--- src/rtl/multicycle_controller.sv ---
// Multi-cycle sequencing controller for the MIPS-subset datapath.
// A Moore FSM steps each instruction through fetch, decode, execute, memory
// and writeback. Memory accesses hold until MemReady. Outputs are decoded from
// the state, except IRWrite/PCWrite in FETCH (gated by MemReady) and PCWrite in
// BRANCH (gated by Zero).
module multicycle_controller #(
  parameter int CNT_W = 16
) (
  input  logic             Clk,
  input  logic             Reset,
  input  logic [5:0]       Opcode,
  input  logic [5:0]       Funct,
  input  logic             Zero,
  input  logic             MemReady,
  output logic             PCWrite,
  output logic             IorD,
  output logic             MemRead,
  output logic             MemWrite,
  output logic             IRWrite,
  output logic             RegDst,
  output logic             MemToReg,
  output logic             RegWrite,
  output logic             ALUSrcA,
  output logic [1:0]       ALUSrcB,
  output logic [1:0]       ALUOp,
  output logic [1:0]       PCSource,
  output logic             InstrDone,
  output logic             Trap,
  output logic [CNT_W-1:0] Retired,
  output logic [3:0]       State
);

  localparam logic [5:0] OP_RTYPE = 6'b000000;
  localparam logic [5:0] OP_LW    = 6'b100011;
  localparam logic [5:0] OP_SW    = 6'b101011;
  localparam logic [5:0] OP_BEQ   = 6'b000100;
  localparam logic [5:0] OP_BNE   = 6'b000101;
  localparam logic [5:0] OP_ADDI  = 6'b001000;
  localparam logic [5:0] OP_J     = 6'b000010;

  typedef enum logic [3:0] {
    S_IDLE     = 4'd0,
    S_FETCH    = 4'd1,
    S_DECODE   = 4'd2,
    S_MEMADR   = 4'd3,
    S_MEMRD    = 4'd4,
    S_MEMWB    = 4'd5,
    S_MEMWR    = 4'd6,
    S_RTYPE_EX = 4'd7,
    S_RTYPE_WB = 4'd8,
    S_ADDI_EX  = 4'd9,
    S_ADDI_WB  = 4'd10,
    S_BRANCH   = 4'd11,
    S_JUMP     = 4'd12,
    S_TRAP     = 4'd13
  } state_e;

  state_e           state_q, state_d;
  logic [CNT_W-1:0] retired_q, retired_d;

  // Funct only feeds the ALU decoder beside this block.
  logic unused_funct;
  assign unused_funct = ^Funct;

  // State and retired-count registers.
  // NOTE: sequential state uses non-blocking assignments so every flop samples
  // the pre-edge values regardless of process ordering.
  always_ff @(posedge Clk or negedge Reset) begin
    if (!Reset) begin
      state_q   <= S_IDLE;
      retired_q <= '0;
    end else begin
      state_q   <= state_d;
      retired_q <= retired_d;
    end
  end

  // Next-state and datapath control decode.
  always_comb begin
    // NOTE: every output gets a default before the case so no path leaves a
    // signal unassigned, which would infer a latch.
    state_d   = state_q;
    PCWrite   = 1'b0;
    IorD      = 1'b0;
    MemRead   = 1'b0;
    MemWrite  = 1'b0;
    IRWrite   = 1'b0;
    RegDst    = 1'b0;
    MemToReg  = 1'b0;
    RegWrite  = 1'b0;
    ALUSrcA   = 1'b0;
    ALUSrcB   = 2'b00;
    ALUOp     = 2'b00;
    PCSource  = 2'b00;
    InstrDone = 1'b0;
    Trap      = 1'b0;
    unique case (state_q)
      S_IDLE: state_d = S_FETCH;
      S_FETCH: begin
        MemRead = 1'b1;
        ALUSrcB = 2'b01;
        IRWrite = MemReady;
        PCWrite = MemReady;
        if (MemReady) state_d = S_DECODE;
      end
      S_DECODE: begin
        // Branch target (PC+4 + imm<<2) is parked in ALUOut here.
        ALUSrcB = 2'b11;
        unique case (Opcode)
          OP_RTYPE:      state_d = S_RTYPE_EX;
          OP_LW, OP_SW:  state_d = S_MEMADR;
          OP_BEQ, OP_BNE: state_d = S_BRANCH;
          OP_ADDI:       state_d = S_ADDI_EX;
          OP_J:          state_d = S_JUMP;
          default:       state_d = S_TRAP;
        endcase
      end
      S_MEMADR: begin
        ALUSrcA = 1'b1;
        ALUSrcB = 2'b10;
        state_d = (Opcode == OP_LW) ? S_MEMRD : S_MEMWR;
      end
      S_MEMRD: begin
        MemRead = 1'b1;
        IorD    = 1'b1;
        if (MemReady) state_d = S_MEMWB;
      end
      S_MEMWB: begin
        RegWrite  = 1'b1;
        MemToReg  = 1'b1;
        InstrDone = 1'b1;
        state_d   = S_FETCH;
      end
      S_MEMWR: begin
        MemWrite  = 1'b1;
        IorD      = 1'b1;
        InstrDone = MemReady;
        if (MemReady) state_d = S_FETCH;
      end
      S_RTYPE_EX: begin
        ALUSrcA = 1'b1;
        ALUOp   = 2'b10;
        state_d = S_RTYPE_WB;
      end
      S_RTYPE_WB: begin
        RegWrite  = 1'b1;
        RegDst    = 1'b1;
        InstrDone = 1'b1;
        state_d   = S_FETCH;
      end
      S_ADDI_EX: begin
        ALUSrcA = 1'b1;
        ALUSrcB = 2'b10;
        state_d = S_ADDI_WB;
      end
      S_ADDI_WB: begin
        RegWrite  = 1'b1;
        InstrDone = 1'b1;
        state_d   = S_FETCH;
      end
      S_BRANCH: begin
        ALUSrcA   = 1'b1;
        ALUOp     = 2'b01;
        PCSource  = 2'b01;
        InstrDone = 1'b1;
        PCWrite   = (Opcode == OP_BNE) ? ~Zero : Zero;
        state_d   = S_FETCH;
      end
      S_JUMP: begin
        PCWrite   = 1'b1;
        PCSource  = 2'b10;
        InstrDone = 1'b1;
        state_d   = S_FETCH;
      end
      S_TRAP: Trap = 1'b1;
      default: state_d = S_IDLE;
    endcase
  end

  // Retired count advances in each instruction's final cycle, wrapping freely.
  always_comb begin
    retired_d = retired_q + CNT_W'(InstrDone);
  end

  assign Retired = retired_q;
  assign State   = state_q;

endmodule

--- config.mk ---
export PLATFORM = asap7
export DESIGN_NAME = multicycle_controller
export DESIGN_NICKNAME = d
export VERILOG_FILES = /design/src/rtl/multicycle_controller.sv
export SDC_FILE = /design/constraint.sdc
export NUM_CORES = 1
export LEC_CHECK = 0
export ABC_AREA = 1
export BUFFER_PORTS_ARGS = -buffer_cell BUFx4_ASAP7_75t_R
export CAP_MARGIN = 20
export CORE_UTILIZATION = 48
export CORNER = TC
export DETAILED_ROUTE_END_ITERATION = 8
export GPL_ROUTABILITY_DRIVEN = 0
export PLACE_DENSITY = 0.74
export SETUP_SLACK_MARGIN = 30.0
export SLEW_MARGIN = 20
export SYNTH_ARGS = -nofsm -noshare
export SYNTH_HDL_FRONTEND = slang
export SYNTH_SLANG_ARGS = --single-unit
export TNS_END_PERCENT = 5
--- constraint.sdc ---
# times in ps, capacitances in fF
create_clock -name Clk -period 320 [get_ports Clk]
set_clock_uncertainty 10 [all_clocks]
set_input_delay 48 -clock Clk [delete_from_list [all_inputs] [get_ports Clk]]
set_output_delay 48 -clock Clk [all_outputs]
set_load 0.5 [all_outputs]
-- Word-level counts from Yosys, hierarchy flattened
Cells that the tools add are included.
- ROM bits: 0
- memories: 0
- memory bits (writable): 0
- latch bits: 0
- input port bits: 16
- logic and storage cells: 60
- flip-flop bits (word level): 20
- magnitude comparators: 0
- divide/modulo/power cells: 0
- bitwise operators: 2
- multipliers: 0
- $add $sub $neg: 1
- equal/unequal tests: 22
- reduce and logical (&&, ||, !) cells: 12
- muxes and demuxes: 21
- shifts and indexed selects: 0
- operators by type and width (cell ; count):
    $pmux W4 S9 ; 1
    $eq A4 B4 Y1 const B ; 6
    $pmux W4 S5 ; 1
    $add A16 B1 Y16 ; 1
    $eq A4 B3 Y1 const B ; 4
    $eq A6 B3 Y1 const B ; 2
    $eq A6 B6 Y1 const B ; 2
    $mux W4 ; 3
    $mux W1 ; 10
    $reduce_or A2 Y1 ; 5
    $eq A4 B2 Y1 const B ; 2
    $pmux W2 S2 ; 2
    $eq A6 B2 Y1 const B ; 1
    $eq A6 B4 Y1 const B ; 1
    $logic_not A6 Y1 ; 1
    $ne A2 B2 Y1 const B ; 3
    $pmux W2 S3 ; 1
    $reduce_or A6 Y1 ; 1
    $reduce_or A5 Y1 ; 1
    $eq A4 B1 Y1 const B ; 1
    $logic_not A4 Y1 ; 1
    $reduce_and A4 Y1 ; 1
    $reduce_or A4 Y1 ; 1
    $pmux W1 S3 ; 1
    other kinds (4) ; 5

-- Depth between registers and ports, before layout
Gate-level depths: netlist (run 1).
- depth after elaboration: 4
- mapped depth: 10
- mapped depth without buffers: 9

-- Worst setup path before layout (run 1)
OpenSTA, ideal clock, no wires.
- kind: register to register
- start: register state_q[2], in the netlist State[2]
- end: register retired_q[7], in the netlist Retired[7]
- cell stages (with the launch flop): 9
- arrival time: 278.7 ps
- clock period less this slack: 315.7 ps
- setup time: 27.1 ps
- slack: 4.3 ps
- path through: DFFASRHQNx1 > INVx4 > NOR2x1 > NAND2x1 > NAND2x1 > NOR2x1 > AOI21x1 > NAND3x1 > XOR2x1
- word-level cells in the longest chain between the ends: 4
- elaborated cells on any way between the ends: 9
- ends and longest elaborated chain (element ; line ; text):
    start, declared ; 58 ; state_e state_q, state_d;
    start signal, assigned ; 73 ; state_q <= state_d;
    $eq A4 B4 Y1 or $eq A4 B3 Y1 (tied branches) ; 97 ; unique case (state_q)
    $reduce_or A5 Y1 (no source line) ; -- ;
    $pmux W1 S2 (*) ; 97 ;
    $add A16 B1 Y16 (*) ; 182 ; retired_d = retired_q + CNT_W'(InstrDone);
    net retired_d[7] ; 59 ; logic [CNT_W-1:0] retired_q, retired_d;
    end signal, assigned ; 74 ; retired_q <= retired_d;
    end, declared ; 59 ;
Mark *: on every way through the listed nets, which the timed path passes. The rest lies on a longest branch.
A chain may end at the register's enable or synchronous reset.

-- Worst setup path after layout (run 1)
- start: register state_q[0], in the netlist State[0]
- end: output port PCWrite
- word-level cells in the longest chain between the ends: 2
- elaborated cells on any way between the ends: 4
- ends and longest elaborated chain (element ; line ; text):
    $eq A4 B4 Y1 or $eq A4 B1 Y1 (tied branches) ; 97 ;
    $pmux W1 S3 (*) ; 97 ;
    end, declared ; 15 ; output logic PCWrite,
Mark *: on every way between the ends. The rest lies on a longest branch, timed or not.

==> results of run 1 <==
## cell usage after synthesis
cell type / count / share of area, %
NOR2x1: 26 / 9.8
BUFx6f: 1 / 0.63
OR4x1: 3 / 1.3
OA21x2: 3 / 1.3
AND4x1: 2 / 0.88
INVx2: 1 / 0.25
XOR2x2: 6 / 4.1
NOR3x1: 10 / 6.9
AO221x1: 1 / 0.63
DFFASRHQNx1: 20 / 33
NAND3x1: 4 / 2.8
AO21x1: 10 / 3.8
NAND2x1: 14 / 5.3
NAND2x2: 2 / 1.3
XOR2x1: 1 / 0.75
AOI211x1: 1 / 0.75
NOR2x2: 1 / 0.63
OR3x1: 2 / 0.75
AND3x1: 6 / 2.3
AND2x2: 13 / 4.9
BUFx2: 1 / 0.31
OAI21x1: 1 / 0.50
TIEHIx1: 1 / 0.19
OA211x2: 1 / 0.50
INVx1: 41 / 7.7
INVx3: 1 / 0.31
AOI21x1: 13 / 6.5
AOI22x1: 1 / 0.63
INVx4: 2 / 0.75
NAND3x2: 1 / 1.3
## power breakdown
part	leakage [nW]	switching (mW)	internal, mW
sequential	3.36	0.0224	0.0975
clock	0.443	0.0216	0.0201
combinational	26.1	0.191	0.222
total	29.9	0.235	0.339
## how the worst max path moves through the flow
stage | end | cells past startpoint | slack [ps]
3_3_place_gp | Retired[15] | 8 | -4
3_5_place_dp | Retired[15] | 8 | -8
6_report | PCWrite | 7 | 8
2_1_floorplan | Retired[15] | 9 | 6
4_1_cts | PCWrite | 7 | 8
5_1_grt | PCWrite | 7 | -0.8
## state kept, by name, summed over array words and instances (netlist names)
register and cells:
State 4, Retired 16
## through the flow
stage,power [mW],cells,hold WS (ps)
2_1_floorplan,0.340,209,16.8
3_5_place_dp,0.466,315,48.8
5_1_grt,0.598,335,5.10
4_1_cts,0.567,335,6.26
3_3_place_gp,0.464,315,48.5
6_report,0.574,335,6.82
## critical path, delay by kind of cell, from the launching register on
kind | cells | cell delay [ps]
simple gates | 2 | 37
flops | 1 | 69
compound gates | 1 | 32
buf+inv | 4 | 67
## kinds of logic after synthesis
group / after synthesis / share of synthesized area (%)
xor gates and xnor gates: 7 / 4.88
AOI/OAI and AO/OA: 31 / 14.6
buffers and inverters: 47 / 9.95
DFF: 20 / 32.5
other: 1 / 0.188
and+or+nand+nor: 84 / 37.9
## repair_timing
action                     4_1_cts  5_1_grt
setup buffers                   15        0
hold endpoints to repair        20        0
pin swaps                       10       13
hold buffers                     1        0
setup endpoints to repair       33       28
gates cloned                     0        0
resized for setup               17        8
## layout make-up
| type | instances | area, µm² |
|---|---|---|
| sequential | 20 | 7.58 |
| tie | 20 | 0.875 |
| tap | 50 | 1.46 |
| fill | 247 | 12.6 |
| inverter | 45 | 2.13 |
| multi-input combinational | 122 | 14.0 |
| timing repair buffer | 74 | 7.58 |
| clock buffer | 4 | 0.394 |
## metal layers
metal | vias up | global-route usage, % | part of all wire [%]
M7 | - | 0 | 0
M6 | 0 | 0 | 0
M5 | 0 | 3.13 | 5.8
M4 | 32 | 2.31 | 7.0
M3 | 83 | 15.5 | 49
M2 | 982 | 16.8 | 38
M1 | 757 | - | -
==> summary.md, run 1 <==
## Run status
• finished, final reports clean — result of the run

## Detailed routing
• 1854 — via count
• 35 — 1st-iter DRT viols
• 231 µm — routed wire length on M3
• 33 µm — routed wire length on M4
• 0 — count of unresolved DRC violations after routing
• 5.53 — Avg Vias per Cell
• 469 µm — detailed-route wire length
• 177 µm — M2 WL
• 2 — number of iterations in the first detailed-routing pass
• 1.40 µm — routed len/inst
• 0 — Final ANT Viol Nets

## Power
• 16900 mW/mm² — Power Dens Cells
• 29.9 nW — static leakage power
• 3.78 mV — worst voltage drop across the vdd grid

## Critical path
• output pin — sort of element at the end of the critical path
• register — type of origin of the critical path
• State[3] — reg-to-reg critical path startpoint
• 262 ps — required time at the worst-slack endpoint
• reg2out — startpoint-to-endpoint class of the critical path
• State[0] — Crit. Startpoint
• BUFx6f -> INVx5 -> NAND2x2 -> INVx2 -> AND3x1 -> AO221x1 -> BUFx4f — worst path cell trace
• Retired[11] — Crit Reg-Reg Endpoint
• 254 ps — CP arrival
• 5 — critical path peak fanout
• 12 ps — setup slack of the worst register-to-register path
• DFFASRHQNx1 — cell with the biggest individual delay on the critical path
• 10 — Worst Reg-to-Reg Cells
• 69 ps — slowest cell delay on critical path

## Logic synthesis
• 30 — count of distinct cell types in the synthesized netlist
• 20 — register bit total from synthesis
• 32.5% — post-synthesis sequential area ratio
• 23.3 µm² — synthesized cell area
• 190 — instance count of the mapped netlist
• 1 — Synth Warn #
• 0.123 µm² — average footprint of a synthesized cell

## Die
• 8.97 µm — die width
• 46.7 µm² — core region area
• 80.4 µm² — area of the die
• 8.97 µm — die height
• 53 — I/O pins
• 25 — Cell Rows
• 49.9% — starting utilization of the core area

## Clock network
• BUFx2 — root buffer cell
• 34 ps — clock transition at the register clock pins on the worst setup and hold paths after CTS
• 20 — number of sinks driven by the clock tree
• 3 — number of buffers created by CTS
• 1 — CTS HTree Levels
• 2 — Longest Clk Path Bufs
• built — CTS tree
• 47 ps — insertion delay of the later-clocked pin in the worst-skew pair

## Timing
• 312 ps — final period demand of the worst path
• 97.4% — Tcrit/Tclk final
• 0 — final-report max-slew violation count
• 60.3 ps — slew at the pin with the worst max-slew slack
• true — unrepaired setup endpoints after global routing
• 0 ps — Sum Neg Setup Slack
• 0 — number of hold violations in the final report
• 8.48 ps — crit path setup slack, layout
• 0 — endpoints failing setup
• 3210 MHz — highest achievable clock rate
• 81.2% — relative slew slack

## Final layout
• 46.1% — synth-to-layout area growth
• 0 — count of antenna diodes in the layout
• 72.9% — final cell utilization of the core
• INVx1 — most common library cell in the layout ignoring fill and taps
• 34.0 µm² — area of all placed cells without fillers
• 302 — number of nets in the final layout
• 41.1% — share of layout cells above drive strength 1
• 40 x INVx1, 39 x BUFx4, 23 x NOR2x1 — most used cells in the layout excluding fill and tap cells

## Global route
• 7.75% — global router's overall resource usage
• 1897 — vias in the first global route
• 801 µm — wire length of the first global-routing pass
• 0 — GRT overflow
• 21 — largest net degree at the start of global routing

## Placed design
• -8.24 ps — pre-CTS worst setup slack
• 46 — IO Port Bufs
• 31.2 µm² — Post-Place Cell Area
• 379 µm — DPL Wire Length

## Hold path
• in2async — path category of the worst min-delay check

## Run
• 0 — Max Cap Viol

Note: power is estimated with default switching activity, not from simulation.
==> run 2, diff against run 1 <==
--- a/config.mk
+++ b/config.mk
@@ -8,11 +8,11 @@
 export ABC_AREA = 1
 export BUFFER_PORTS_ARGS = -buffer_cell BUFx4_ASAP7_75t_R
 export CAP_MARGIN = 20
-export CORE_UTILIZATION = 48
+export CORE_UTILIZATION = 50
 export CORNER = TC
 export DETAILED_ROUTE_END_ITERATION = 8
 export GPL_ROUTABILITY_DRIVEN = 0
-export PLACE_DENSITY = 0.74
+export PLACE_DENSITY = 0.78
 export SETUP_SLACK_MARGIN = 30.0
 export SLEW_MARGIN = 20
 export SYNTH_ARGS = -nofsm -noshare
==> constraint.sdc (replaced) <==
# times in ps, capacitances in fF
create_clock -name Clk -period 370 [get_ports Clk]
set_clock_uncertainty 10 [all_clocks]
set_input_delay 55.5 -clock Clk [delete_from_list [all_inputs] [get_ports Clk]]
set_output_delay 55.5 -clock Clk [all_outputs]
set_load 0.5 [all_outputs]
==> summary.md, run 2 (synthesis results as in run 1) <==
## Timing
• true — unrepaired setup endpoints after global routing
• 0 — number of hold violations in the final report
• 332 ps — final period demand of the worst path
• 70.9% — relative slew slack
• 89.8% — Tcrit/Tclk final
• 0 — endpoints failing setup
• 0 — final-report max-slew violation count
• 3010 MHz — highest achievable clock rate
• 93.2 ps — slew at the pin with the worst max-slew slack
• 0 ps — Sum Neg Setup Slack

## Clock network
• 47 ps — insertion delay of the later-clocked pin in the worst-skew pair
• BUFx2 — root buffer cell
• built — CTS tree
• 1 — CTS HTree Levels
• 2 — Longest Clk Path Bufs
• 20 — number of sinks driven by the clock tree
• 3 — number of buffers created by CTS
• 34 ps — clock transition at the register clock pins on the worst setup and hold paths after CTS

## Detailed routing
• 1809 — via count
• 65 — 1st-iter DRT viols
• 0 — Final ANT Viol Nets
• 5.72 — Avg Vias per Cell
• 177 µm — M2 WL
• 447 µm — detailed-route wire length
• 2 — number of iterations in the first detailed-routing pass
• 219 µm — routed wire length on M3
• 27 µm — routed wire length on M4
• 0 — count of unresolved DRC violations after routing
• 1.41 µm — routed len/inst

## Power
• 3.45 mV — worst voltage drop across the vdd grid
• 26.2 nW — static leakage power
• 13800 mW/mm² — Power Dens Cells

## Critical path
• output pin — sort of element at the end of the critical path
• INVx4 -> NOR2x2 -> NAND2x2 -> NAND2x1 -> NOR2x1 -> NAND2x1 -> BUFx4f — worst path cell trace
• register — type of origin of the critical path
• 44 ps — setup slack of the worst register-to-register path
• 7 — logic depth of the worst path, buffers included
• State[2] — reg-to-reg critical path startpoint
• NAND2x1 — Top cell by count, worst path
• 2 — number of buffer and inverter stages on the critical path
• InstrDone — capture point of the critical path
• reg2out — startpoint-to-endpoint class of the critical path
• 305 ps — required time at the worst-slack endpoint
• simple AND/OR/NAND/NOR gates — family of cells with the greatest summed delay on the critical path
• Retired[15] — Crit Reg-Reg Endpoint
• 84 ps — slowest cell delay on critical path
• State[2] — Crit. Startpoint
• 8 — Worst Reg-to-Reg Cells
• 267 ps — CP arrival
• DFFASRHQNx1 — cell with the biggest individual delay on the critical path
• 6 — critical path peak fanout

## Global route
• 21 — largest net degree at the start of global routing
• 0 — GRT overflow
• 1752 — vias in the first global route
• 7.41% — global router's overall resource usage
• 747 µm — wire length of the first global-routing pass

## Final layout
• BUFx4 — most common library cell in the layout ignoring fill and taps
• 246 — Fill cells
• 35.4% — share of layout cells above drive strength 1
• 35.7% — synth-to-layout area growth
• 0 — count of antenna diodes in the layout
• 13.5 µm² — multi-input logic area
• 16 — number of flip-flops in the largest register
• 7.58 µm² — total area of sequential cells
• 316 — post-route insts no fill
• 45 x BUFx4, 40 x INVx1, 25 x NOR2x1 — most used cells in the layout excluding fill and tap cells
• 285 — number of nets in the final layout

## Placed design
• 363 µm — DPL Wire Length
• 46 — IO Port Bufs
• 303 — total placed cells including tap cells

## Die
• 53.3% — starting utilization of the core area
• 8.83 µm — die height
• 24 — Cell Rows
• 43.7 µm² — core region area
• 8.83 µm — die width
• 77.9 µm² — area of the die
• 53 — I/O pins

## Hold path
• in2async — path category of the worst min-delay check

## Run
• 0 — Max Cap Viol

## Run status
• finished, final reports clean — result of the run

-- run 2: cell types whose count changed in the layout (fill, tap and decap cells not counted), moves of 2 or more --
cell	before	now
NOR2x1	23	25
BUFx4	39	45
NOR2x2	4	2
AND2x4	2	0
BUFx3	21	8
AND2x2	11	13
BUFx6f	6	2
BUFx4f	7	1
-- run 2: worst min-delay path by stage --
stage	from	end	cells past startpoint	slack, ps
CTS	Reset	Retired[10]	2	15
global placement	Retired[5]	Retired[5]	1	54
detailed placement	Retired[5]	Retired[5]	1	55
global route	Reset	Retired[14]	2	13
floorplan	Reset	Retired[0]	0	24
finish	Reset	Retired[14]	2	15
-- run 2: per-stage QoR --
step	hold WS (ps)	cell area [µm²]	setup WS, ps	total power [mW]	util (%)
floorplan	24.3	24.1	54.3	0.292	-
global placement	54.4	30.2	31.7	0.381	69.0
detailed placement	54.7	30.2	29.9	0.382	69.0
CTS	14.7	31.3	35.6	0.433	71.5
global route	13.0	31.6	27.0	0.456	72.3
finish	14.7	31.6	37.8	0.438	72.3
-- run 2: cell type report --
cell class / instances / share of cell area (%)
Clock buffer: 4 / 1.25
Inverter: 45 / 6.69
Multi-Input combinational cell: 122 / 42.6
Sequential cell: 20 / 24.0
Tap cell: 48 / 4.43
Tie cell: 20 / 2.77
Timing Repair Buffer: 57 / 18.3
-- run 2: layer usage --
| layer | vias up | GRT usage (%) | part of all wire [%] |
|---|---|---|---|
| M4 | 32 | 1.76 | 6.0 |
| M1 | 724 | - | - |
| M6 | 0 | 0 | 0 |
| M2 | 972 | 17.2 | 40 |
| M7 | - | 0 | 0 |
| M3 | 81 | 14.6 | 49 |
| M5 | 0 | 2.45 | 4.9 |
-- run 2: power by group --
| part | switching (mW) | internal, mW | total [mW] |
|---|---|---|---|
| registers | 0.0179 | 0.0843 | 0.102 |
| logic | 0.147 | 0.152 | 0.299 |
| clock network | 0.0191 | 0.0174 | 0.0365 |
| total | 0.184 | 0.254 | 0.438 |
-- run 2: what timing repair did --
item,4_1_cts,5_1_grt
setup buffers,5,3
hold buffers,1,0
resized for setup,1,3
pin swaps,0,6
setup endpoints to repair,7,4
hold endpoints to repair,7,0
